**src/rtl/result_drain.sv**
```systemverilog
// result_drain: drains the per-channel result memories onto a valid/ready byte stream.
// Define RESULT_DRAIN_HEADER_EN to prefix each drain with the low two bytes of the word count.
module result_drain #(
  parameter int DATA_W = 8,
  parameter int CH_NUM = 4,
  parameter int ADDR_W = 32
) (
  input  logic                     clk,
  input  logic                     rst,
  input  logic                     start,
  input  logic [ADDR_W-1:0]        wordCount,
  output logic                     memRdEn,
  output logic [ADDR_W-1:0]        memAddr,
  input  logic [CH_NUM*DATA_W-1:0] memDataIn,
  output logic [DATA_W-1:0]        outData,
  output logic                     outValid,
  input  logic                     outReady,
  output logic                     busy,
  output logic                     done
);
  localparam int CH_W = CH_NUM > 1 ? $clog2(CH_NUM) : 1;
`ifdef RESULT_DRAIN_HEADER_EN
  typedef enum logic [2:0] {IDLE, HDR, FETCH, CAPTURE, SEND, FIN} state_t;
`else
  typedef enum logic [2:0] {IDLE, FETCH, CAPTURE, SEND, FIN} state_t;
`endif
  state_t state, nxt;
  logic [ADDR_W-1:0] cnt, addr;
  logic [CH_W-1:0] ch;
  logic [CH_NUM*DATA_W-1:0] hold;
  logic xfer, last_ch, last_addr;
`ifdef RESULT_DRAIN_HEADER_EN
  logic hdr_idx;
`endif
  assign xfer = outValid && outReady;
  assign last_ch = ch == CH_W'(CH_NUM - 1);
  // cnt is nonzero whenever SEND is reached, so cnt-1 cannot underflow
  assign last_addr = addr == cnt - ADDR_W'(1);
  assign memRdEn = state == FETCH;
  assign memAddr = addr;
  assign busy = state != IDLE;
  assign done = state == FIN;
  always_comb begin
    outValid = 1'b0;
    outData = '0;
    if (state == SEND) begin
      outValid = 1'b1;
      outData = hold[ch*DATA_W +: DATA_W];
    end
`ifdef RESULT_DRAIN_HEADER_EN
    if (state == HDR) begin
      outValid = 1'b1;
      outData = DATA_W'(hdr_idx ? cnt[15:8] : cnt[7:0]);
    end
`endif
  end
  always_comb begin
    nxt = state;
    case (state)
`ifdef RESULT_DRAIN_HEADER_EN
      IDLE:    if (start) nxt = HDR;
      HDR:     if (xfer && hdr_idx) nxt = cnt == '0 ? FIN : FETCH;
`else
      IDLE:    if (start) nxt = wordCount == '0 ? FIN : FETCH;
`endif
      FETCH:   nxt = CAPTURE;
      CAPTURE: nxt = SEND;
      SEND:    if (xfer && last_ch) nxt = last_addr ? FIN : FETCH;
      FIN:     nxt = IDLE;
      default: nxt = IDLE;
    endcase
  end
  always_ff @(posedge clk) begin
    if (!rst) begin
      state <= IDLE;
      cnt <= '0;
      addr <= '0;
      ch <= '0;
      hold <= '0;
`ifdef RESULT_DRAIN_HEADER_EN
      hdr_idx <= 1'b0;
`endif
    end else begin
      state <= nxt;
      if (state == IDLE && start) begin
        cnt <= wordCount;
        addr <= '0;
`ifdef RESULT_DRAIN_HEADER_EN
        hdr_idx <= 1'b0;
`endif
      end
`ifdef RESULT_DRAIN_HEADER_EN
      if (state == HDR && xfer) hdr_idx <= 1'b1;
`endif
      if (state == CAPTURE) begin
        hold <= memDataIn;
        ch <= '0;
      end
      if (state == SEND && xfer) begin
        if (!last_ch) ch <= ch + CH_W'(1);
        else if (!last_addr) addr <= addr + ADDR_W'(1);
      end
    end
  end
endmodule
```
**config.mk**
```make
export PLATFORM = asap7
export DESIGN_NAME = result_drain
export DESIGN_NICKNAME = d
export VERILOG_FILES = /design/src/rtl/result_drain.sv
export SDC_FILE = /design/constraint.sdc
export NUM_CORES = 1
export LEC_CHECK = 0
export BUFFER_PORTS_ARGS = -buffer_cell BUFx4_ASAP7_75t_R
export CORE_ASPECT_RATIO = 1.2
export CORE_MARGIN = 1
export CORE_UTILIZATION = 45
export CORNER = BC
export CTS_CLUSTER_SIZE = 16
export DETAILED_ROUTE_END_ITERATION = 10
export PLACE_DENSITY = 0.67
export SYNTH_ARGS = -nofsm -noshare
export SYNTH_HDL_FRONTEND = slang
export SYNTH_SLANG_ARGS = --single-unit
```
**constraint.sdc**
```tcl
# times in ps, capacitances in fF
create_clock -name clk -period 840 [get_ports clk]
set_clock_uncertainty 20 [all_clocks]
set_input_delay 42 -clock clk [delete_from_list [all_inputs] [get_ports clk]]
set_output_delay 42 -clock clk [all_outputs]
set_load 1 [all_outputs]
```
==> key figures, run 1 <==
Status
  • Outcome: complete, no violations

Logic synthesis
  • Average size of a mapped cell: approximately 0.12 sq um
  • Synth Register Bits: roughly 100
  • Post-synthesis sequential area ratio: 32.60%
  • Count leader, synth: DFFHQNx1
  • Largest cells by area after synthesis: DFFHQNx1, OA211x2, NAND2x1
  • Cells after Synth: slightly above 700
  • Yosys top cell area share: ~33%
  • YS warnings: 1
  • Synth Cell Area: roughly 90 sq um
  • Post-synth top cells: DFFHQNx1, OA211x2, NAND2x1
  • Area leader, netlist: DFFHQNx1
  • Mapped Nets: between 700 and 800
  • Synth unique cells: 37
  • FFs w/ async S/R, synth: 0%
  • Dominant synthesized flop cell: DFFHQNx1

Global routing
  • First-pass GRT wire length: ~3400 um
  • Vias in the first global route: 6851
  • M4 Usage GRT: under 10%
  • M2 usage: between 20% and 30%
  • Total grt overflow: 0
  • GRT Overall Usage: 10.17%
  • Largest net degree at the start of global routing: about 110
  • GR peak layer: M3
  • M3 Use GR: a little under a quarter

Power and ir drop
  • Leakage power: roughly 71 nW
  • Peak VDD IR: 1.732 mV
  • PwrDens: about 5000 nW/um^2

Setup path
  • CP Buf/Inv Count: 0
  • Worst endpoint required time: between 800 and 900 ps
  • WP depth: 10
  • CP Capture Point: memAddr[30]$_SDFF_PN0_
  • FF-to-FF path depth: 10
  • Crit-path most repeated cell: OR5x1
  • CP Cell Sequence: AND5x2, AND4x1, AND5x1, XNOR2x2, OR5x1, OR5x1, NOR3x2, OR2x2, AND2x2, AO32x1
  • Max stage delay cell, worst path: DFFHQNx1
  • Slowest stage delay, CP: 57 ps
  • FF-to-FF setup slack: about 430 ps
  • Setup CP Type: flop to flop
  • Worst reg2reg path startpoint: cnt[1]$_SDFFE_PN0P_
  • CP Max Fanout: 21
  • Worst Setup End Kind: flop
  • Crit path launch: cnt[1]$_SDFFE_PN0P_
  • FF-to-FF End: memAddr[30]$_SDFF_PN0_
  • Critical Path Start Type: flop
  • Critical path arrival: roughly 430 ps
  • CP delay by family, top: simple AND/OR/NAND/NOR gates

Routing
  • DR pass1 iterations: 4
  • Vias per Instance: roughly 7.4
  • Routed len/inst: between 2 and 2.5 um
  • Residual DRC count: 0
  • Antenna Nets Post-Route: 0
  • Via Count: 7315
  • Iteration-0 DRC Markers: about 240
  • Final wirelength: 2201 um

Clocking
  • CTS tree: done
  • H-tree depth: 3
  • Max clock buf depth: 2
  • CTS resizes: 0
  • Clock insertion delay at the later pin of the skew report: 51 ps
  • Number of buffers created by CTS: 9
  • Clk sinks: ~100
  • Clock slew at reported path FFs: between 20 and 25 ps
  • CTS root buffer: BUFx4

STA
  • Final period util: about half
  • Setup violations, final: 0
  • Worst-Margin Slew: between 200 and 300 ps
  • Worst hold slack: 6.120 ps
  • Peak Freq: between 2 and 2.5 GHz
  • Relative slew slack: approximately a fifth
  • Final Max Tran Viols: 0
  • Setup TNS: 0 ps
  • Final hold violations: 0
  • Fin crit period: roughly 410 ps
  • RSZ-0062 raised after global routing: false

Run
  • Max_cap viols: 0

Floorplan
  • Site Rows: 57
  • Total die area: 261.7 sq um
  • Core Region: 198.6 sq um
  • Die W: between 10 and 15 um
  • Starting Density: a little under half
  • Die H: between 15 and 20 um
  • Ports: ~110

Placement
  • DP Wirelength: between 1500 and 2000 um
  • IO buf count: 111
  • RePlAce Congestion: ~0.54

Min path
  • Hold Path Origin: memDataIn[20]
  • Min-delay worst type: input port to flop

Layout
  • Final #Nets: between 900 and 1k
  • FILL cells: ~1k
  • FF/Latch Area: 29.45 sq um
  • Ant diodes: 0
  • Area grow syn2layout: 19.90%
  • Fraction of final layout cells sized beyond drive strength 1: around 44%
  • Area occupied by multi-input gates: 53.98 sq um
## where the power goes
group	total [mW]	leakage [nW]	switching, mW	internal, mW
Combinational	0.183	52.7	0.0781	0.105
Clock	0.129	1.88	0.0661	0.0628
Sequential	0.234	16.5	0.0245	0.210
Total	0.546	71.1	0.169	0.377
## metrics by stage
stage / power [mW] / util [%] / instances / setup WS, ps / cell area [sq um]
final: 0.5462 / 54.53 / 984 / 429.6 / 108.3
after CTS: 0.5444 / 54.53 / 984 / 434.4 / 108.3
after global routing: 0.5589 / 54.53 / 984 / 421.3 / 108.3
after detailed placement: 0.4150 / 51.08 / 904 / 434.0 / 101.4
after global placement: 0.4137 / 51.08 / 904 / 439.5 / 101.4
after floorplan: 0.3845 / - / 725 / 467.5 / 90.34
## sequential cells by signal (all words and copies together), names as in the netlist
name	count
memAddr	32
cnt	32
ch	2
state	3
hold	32
## how the worst min path moves through the flow
stage,end,slack [ps],depth (start not counted)
after floorplan,memAddr[2]$_SDFF_PN0_,21,1
after global placement,memAddr[2]$_SDFF_PN0_,25,1
after detailed placement,memAddr[2]$_SDFF_PN0_,25,1
after CTS,hold[24]$_SDFFE_PN0P_,5,3
after global routing,hold[21]$_SDFFE_PN0P_,4,3
final,hold[20]$_SDFFE_PN0P_,6,3
## per-layer routing
metal | wire, um | share of wire [%]
M5 | 72 | 3.3
M7 | 0 | 0
M6 | 0 | 0
M4 | 165 | 7.5
M3 | 1163 | 53
M2 | 800 | 36
## logic make-up (layout without fill, tap and decap cells)
family	count (synthesis)	in the layout	share of synthesized area, %
AOI/OAI and AO/OA	187	187	23.56
xor gates and xnor gates	39	39	6.924
buffers and inverters	122	267	7.731
DFF	101	101	32.60
and+or+nand+nor	276	276	29.18
## layout by cell type, fill, tap and decap left out, drive strengths merged
master,n
NAND2,86
AO211,3
AO22,3
OAI21,11
NAND3,1
NOR2,16
AO221,2
AOI211,4
AOI21,8
OA22,1
AND2,18
BUF,189
AND5,4
OR5,11
AND4,41
NOR3,4
OA211,88
AND3,38
OR4,17
OR2,13
AO21,35
DFFHQN,101
OR3,27
AO32,7
OA21,22
XNOR2,30
XOR2,9
INV,78
AOI22,3
## worst reg2reg max path: stages (launching register included)
cell      delay, ps
DFFHQNx1         57
AND5x2           42
AND4x1           32
AND5x1           33
XNOR2x2          26
OR5x1            31
OR5x1            41
NOR3x2           21
OR2x2            43
AND2x2           34
AO32x1           24
## final cells by class
type / instances / share of cell area, %
timing repair buffer: 176 / 14.85
multi-input combinational: 502 / 49.83
clock inverter: 3 / 0.2423
inverter: 75 / 3.029
sequential: 101 / 27.19
tap: 114 / 3.069
clock buffer: 13 / 1.790
## what timing repair did
action | in CTS | in global routing
hold endpoints to repair | 64 | 0
hold buffers | 64 | 0
setup buffers | 0 | 0
(Power assumes the default switching activity.)
==> inputs of run 2 (changes only) <==
==> constraint.sdc (replaced) <==
# times in ps, capacitances in fF
create_clock -name clk -period 400 [get_ports clk]
set_clock_uncertainty 20 [all_clocks]
set_input_delay 20 -clock clk [delete_from_list [all_inputs] [get_ports clk]]
set_output_delay 20 -clock clk [all_outputs]
set_load 1 [all_outputs]
==> key figures, run 2 (same netlist as run 1, synthesis figures left out) <==
Global routing
  • GRT Overall Usage: 10.94% (was 10.17%)
  • Total grt overflow: 0 (unchanged)
  • Largest net degree at the start of global routing: 67 (was 107)
  • Vias in the first global route: 7796 (was 6851)
  • First-pass GRT wire length: 3718 um (was 3427 um)

Routing
  • Via Count: 8061 (was 7315)
  • Antenna Nets Post-Route: 0 (unchanged)
  • Routed len/inst: 2.069 um (was 2.237 um)
  • M3 WL post-DR: 1266 um (was 1163 um)
  • M4 WL: 188 um (was 165 um)
  • M2 wire length: 814 um (was 800 um)
  • DR pass1 iterations: 4 (unchanged)
  • Top layer in use: M5 (unchanged)
  • Vias per Instance: 7.115 (was 7.434)
  • Final wirelength: 2344 um (was 2201 um)
  • Residual DRC count: 0 (unchanged)
  • Iteration-0 DRC Markers: 248 (was 239)

Clocking
  • Clock insertion delay at the later pin of the skew report: 51 ps (about the same)
  • CTS tree: done (unchanged)
  • H-tree depth: 3 (unchanged)
  • Max clock buf depth: 2 (unchanged)
  • CTS root buffer: BUFx4 (unchanged)
  • Clk sinks: 101 (unchanged)
  • Number of buffers created by CTS: 9 (unchanged)
  • Clock slew at reported path FFs: 22 ps (was 24 ps)
  • Setup Buffers After CTS: 0 (unchanged)

Setup path
  • Worst endpoint required time: 421 ps (was 862 ps)
  • Critical Path Start Type: flop (unchanged)
  • CP Max Fanout: 11 (was 21)
  • Setup CP Type: flop to flop (unchanged)
  • Worst Setup End Kind: flop (unchanged)
  • Critical path arrival: 408 ps (was 433 ps)

Floorplan
  • Ports: 112 (unchanged)
  • Die H: 17.52 um (unchanged)
  • Starting Density: 45.48% (unchanged)
  • Total die area: 261.7 sq um (unchanged)
  • Die W: 14.93 um (unchanged)
  • Site Rows: 57 (unchanged)
  • Core Region: 198.6 sq um (unchanged)

Power and ir drop
  • Peak VDD IR: 2.823 mV (was 1.732 mV)
  • Leakage power: 78.90 nW (was 71.10 nW)
  • PwrDens: 9524 nW/um^2 (was 5043 nW/um^2)

Layout
  • Ant diodes: 0 (unchanged)
  • Area occupied by multi-input gates: 53.98 sq um (unchanged)
  • FILL cells: 1046 (was 1016)
  • Final #Nets: 1085 (was 933)
  • Fraction of final layout cells sized beyond drive strength 1: 52.40% (was 44.25%)
  • Area grow syn2layout: 31.46% (was 19.90%)
  • Most frequent cells in the layout: BUFx2, BUFx4, DFFHQNx1 (was BUFx4, DFFHQNx1, OA211x2)
  • Commonest non-fill, non-tap cell in the layout: BUFx2 (was BUFx4)
  • FF/Latch Area: 29.45 sq um (unchanged)

STA
  • Fin crit period: 387.1 ps (was 410.4 ps)
  • RSZ-0062 raised after global routing: false (unchanged)
  • Setup TNS: 0 ps (unchanged)
  • Final hold violations: 0 (unchanged)
  • Final Max Tran Viols: 0 (unchanged)
  • Setup violations, final: 0 (unchanged)
  • Final period util: 96.78% (was 48.86%)
  • Worst-Margin Slew: 231.4 ps (was 251.8 ps)
  • Worst hold slack: 1.601 ps (was 6.120 ps)
  • Relative slew slack: 27.70% (was 21.30%)
  • Peak Freq: 2.583 GHz (was 2.436 GHz)

Run
  • Max_cap viols: 0 (unchanged)

Min path
  • Min-delay worst type: input port to flop (unchanged)

Placement
  • IO buf count: 111 (unchanged)
  • DP Wirelength: 1684 um (was 1607 um)
  • RePlAce Congestion: 0.5589 (was 0.5441)

Status
  • Outcome: complete, no violations (unchanged)
[run 2: cell count changes in the layout (fill, tap and decap cells not counted)]
| cell | previous run | this run |
|---|---|---|
| INVx6 | 1 | 0 |
| BUFx24 | 2 | 0 |
| BUFx4f | 0 | 1 |
| BUFx2 | 66 | 196 |
| BUFx3 | 1 | 22 |
[run 2: worst max-delay path, stage by stage, from the launching register on]
cell	delay, ps
DFFHQNx1	44
AND5x2	38
AND4x1	31
AND5x1	32
XNOR2x2	26
OR5x1	31
OR5x1	40
NOR3x2	21
OR2x2	30
BUFx3	25
AO32x1	19
AO22x1	17
[run 2: path summary, 6_finish.rpt]
check | from | to | slack [ps] | cells after the start
max | cnt[4]$_SDFFE_PN0P_ | memAddr[6]$_SDFF_PN0_ | 13 | 11
min | outReady | state[2]$_SDFFE_PN0P_ | 2 | 4
min reg2reg | memAddr[2]$_SDFF_PN0_ | memAddr[2]$_SDFF_PN0_ | 25 | 1
max reg2reg | cnt[4]$_SDFFE_PN0P_ | memAddr[6]$_SDFF_PN0_ | 13 | 11
[run 2: metal layers]
metal  track usage, %  vias up
M1                  -     3173
M2              21.64     4321
M3              25.08      490
M4              2.895       77
M5              3.059        0
M6                  0        0
M7                  0        -
[run 2: final cells by class]
type                       instances  share of cell area [%]
clock buffer                      11                  0.9331
clock inverter                     2                  0.1228
inverter                          75                   2.762
multi-input combinational        502                   45.45
sequential                       101                   24.80
tap                              114                   2.799
timing repair buffer             328                   23.13
[run 2: repair_timing]
action	CTS	global route
gates resized for setup	0	0
hold buffers	189	6
endpoints found under the setup margin	0	0
hold endpoints to repair	72	8
[run 2: through the flow]
stage	total power [mW]	std cells	setup slack (ps)	util (%)	area (sq um)
floorplan	0.8073	725	27.53	-	90.34
global placement	0.8804	925	16.95	52.00	103.3
detailed placement	0.8837	925	14.73	52.00	103.3
CTS	1.124	1127	16.84	59.57	118.3
global route	1.160	1133	4.338	59.79	118.8
finish	1.131	1133	12.88	59.79	118.8
[run 2: where the power goes]
part,switching (mW),leakage (nW),internal [mW]
sequential,0.0418,16.5,0.441
clock,0.127,0.913,0.0662
combinational,0.190,61.5,0.264
==> inputs of run 3 (changes only) <==
--- a/config.mk
+++ b/config.mk
@@ -10,9 +10,11 @@
 export CORE_MARGIN = 1
 export CORE_UTILIZATION = 45
 export CORNER = BC
+export CTS_BUF_LIST = BUFx4_ASAP7_75t_R
 export CTS_CLUSTER_SIZE = 16
 export DETAILED_ROUTE_END_ITERATION = 10
 export PLACE_DENSITY = 0.67
+export REMOVE_ABC_BUFFERS = 1
 export SYNTH_ARGS = -nofsm -noshare
 export SYNTH_HDL_FRONTEND = slang
 export SYNTH_SLANG_ARGS = --single-unit
==> key figures, run 3 (same netlist as run 1, synthesis figures left out) <==
Global routing
  • First-pass GRT wire length: 3645 um (was 3718 um)
  • GRT Overall Usage: 10.61% (was 10.94%)
  • Vias in the first global route: 7763 (was 7796)
  • Largest net degree at the start of global routing: 68 (was 67)
  • Total grt overflow: 0 (unchanged)

Layout
  • FILL cells: 1020 (was 1046)
  • Non-Filler Instances: 1132 (was 1133)
  • Final #Nets: 1082 (was 1085)
  • Most frequent cells in the layout: BUFx2, BUFx4, DFFHQNx1 (unchanged)
  • Ant diodes: 0 (unchanged)
  • Commonest non-fill, non-tap cell in the layout: BUFx2 (unchanged)
  • FF/Latch Area: 29.45 sq um (unchanged)
  • Fraction of final layout cells sized beyond drive strength 1: 52.36% (was 52.40%)
  • Area occupied by multi-input gates: 53.98 sq um (unchanged)
  • Area grow syn2layout: 31.75% (was 31.46%)

Routing
  • Antenna Nets Post-Route: 0 (unchanged)
  • Residual DRC count: 0 (unchanged)
  • M2 wire length: 814 um (unchanged)
  • Via Count: 7947 (was 8061)
  • M3 WL post-DR: 1220 um (was 1266 um)
  • Vias per Instance: 7.020 (was 7.115)
  • Iteration-0 DRC Markers: 185 (was 248)
  • Routed len/inst: 2.010 um (was 2.069 um)
  • DR pass1 iterations: 4 (unchanged)
  • M4 WL: 179 um (was 188 um)
  • Final wirelength: 2275 um (was 2344 um)

Placement
  • DP Wirelength: 1591 um (was 1684 um)
  • RePlAce Congestion: 0.5548 (was 0.5589)
  • IO buf count: 111 (unchanged)
  • Dpl cells: 922 (was 925)

Power and ir drop
  • Int Pwr: 0.7627 mW (was 0.7714 mW)
  • Gate power share: 39.3% (was 40.2%)
  • Peak VDD IR: 2.683 mV (was 2.823 mV)
  • Sw frac: 32.49% (was 31.79%)
  • Leakage power: 79.08 nW (was 78.90 nW)
  • Clock group share of total power: 17.8% (was 17.1%)
  • Net Sw Power: 0.3671 mW (was 0.3595 mW)
  • Sequential group share of total power: 42.9% (was 42.7%)
  • PwrDens: 9493 nW/um^2 (was 9524 nW/um^2)

STA
  • Final hold violations: 0 (unchanged)
  • Peak Freq: 2.600 GHz (was 2.583 GHz)
  • Final Max Tran Viols: 0 (unchanged)
  • Worst-Margin Slew: 132.1 ps (was 231.4 ps)
  • Setup violations, final: 0 (unchanged)
  • Fin crit period: 384.6 ps (was 387.1 ps)
  • Setup TNS: 0 ps (unchanged)
  • Relative slew slack: 58.72% (was 27.70%)
  • RSZ-0062 raised after global routing: false (unchanged)
  • Final period util: 96.16% (was 96.78%)

Clocking
  • CTS root buffer: BUFx4 (unchanged)
  • Max clock buf depth: 2 (unchanged)
  • H-tree depth: 3 (unchanged)
  • Clock insertion delay at the later pin of the skew report: 50 ps (was 51 ps)
  • Clk sinks: 101 (unchanged)
  • Clock slew at reported path FFs: 23 ps (was 22 ps)
  • CTS tree: done (unchanged)
  • CTS resizes: 0 (unchanged)
  • Number of buffers created by CTS: 9 (unchanged)

Setup path
  • Slowest stage delay, CP: 50 ps (was 44 ps)
  • FF-to-FF path depth: 12 (was 11)
  • CP delay by family, top: simple AND/OR/NAND/NOR gates (unchanged)
  • Worst Setup End Kind: flop (unchanged)
  • CP Buf/Inv Count: 2 (was 1)
  • CP Cell Sequence: AND5x2, BUFx3, AND3x1, AND3x1, XNOR2x2, OR5x1, OR5x1, NOR3x2, NOR2x2, BUFx3, AND4x1, OR3x1 (was AND5x2, AND4x1, AND5x1, XNOR2x2, OR5x1, OR5x1, NOR3x2, OR2x2, BUFx3, AO32x1, AO22x1)
  • Critical path arrival: 415 ps (was 408 ps)
  • WP depth: 12 (was 11)
  • Setup CP Type: flop to flop (unchanged)
  • Worst endpoint required time: 431 ps (was 421 ps)
  • CP Max Fanout: 18 (was 11)
  • Critical Path Start Type: flop (unchanged)
  • Max stage delay cell, worst path: DFFHQNx1 (unchanged)

Status
  • Outcome: complete, no violations (unchanged)

Floorplan
  • Die H: 17.52 um (unchanged)
  • Starting Density: 45.48% (unchanged)
  • Die W: 14.93 um (unchanged)
  • Total die area: 261.7 sq um (unchanged)
  • Core Region: 198.6 sq um (unchanged)
  • Ports: 112 (unchanged)
  • Site Rows: 57 (unchanged)

Min path
  • Min-delay worst type: input port to flop (unchanged)
  • WHS Path Cells: 4 (unchanged)

Run
  • Max_cap viols: 0 (unchanged)
run 3: stage by stage:
step                setup WS, ps  instance area [sq um]  hold slack [ps]  util, %  total power [mW]
CTS                        19.16                  118.6           -26.43    59.70             1.124
global route               5.766                  119.0            1.184    59.92             1.162
floorplan                  18.84                  86.63           0.1289        -            0.8066
global placement           21.37                  103.2            24.66    51.96            0.8720
finish                     15.36                  119.0            3.963    59.92             1.130
detailed placement         15.04                  103.2            25.31    51.96            0.8743
run 3: path summary, 6_finish.rpt:
kind                              start                    end  slack [ps]
setup / recovery    cnt[0]$_SDFFE_PN0P_  memAddr[7]$_SDFF_PN0_          15
hold / removal                    start  state[0]$_SDFFE_PN0P_           4
setup reg to reg    cnt[0]$_SDFFE_PN0P_  memAddr[7]$_SDFF_PN0_          15
hold reg to reg   memAddr[2]$_SDFF_PN0_  memAddr[2]$_SDFF_PN0_          26
run 3: layer usage:
layer / up-vias / track usage (%) / part of all wire [%]
M4: 64 / 2.701 / 7.9
M6: 0 / 0 / 0
M1: 3169 / - / -
M3: 406 / 23.86 / 54
M2: 4308 / 21.86 / 36
M7: - / 0 / 0
M5: 0 / 2.712 / 2.6
run 3: power groups by stage:
stage               combinational (mW)  clock, mW  sequential, mW
floorplan                        0.308          0           0.499
global placement                 0.373          0           0.499
detailed placement               0.375          0           0.499
CTS                              0.437      0.203           0.484
global route                     0.461      0.213           0.488
finish                           0.444      0.201           0.485
run 3: tightest hold or removal path, cell delays in order:
cell,delay [ps]
BUFx2,10
BUFx4,24
OA21x2,20
OA21x2,11
run 3: final cells by class:
| type | count | area share [%] |
|---|---|---|
| sequential | 101 | 24.75 |
| clock inverter | 6 | 0.5758 |
| clock buffer | 9 | 0.7718 |
| tap | 114 | 2.793 |
| multi-input combinational | 502 | 45.35 |
| timing repair buffer | 325 | 23.01 |
| inverter | 75 | 2.756 |
run 3: what timing repair did:
action | 4_1_cts | 5_1_grt
hold buffers | 189 | 6
setup buffers | 0 | 0
endpoints found under the hold margin | 70 | 7
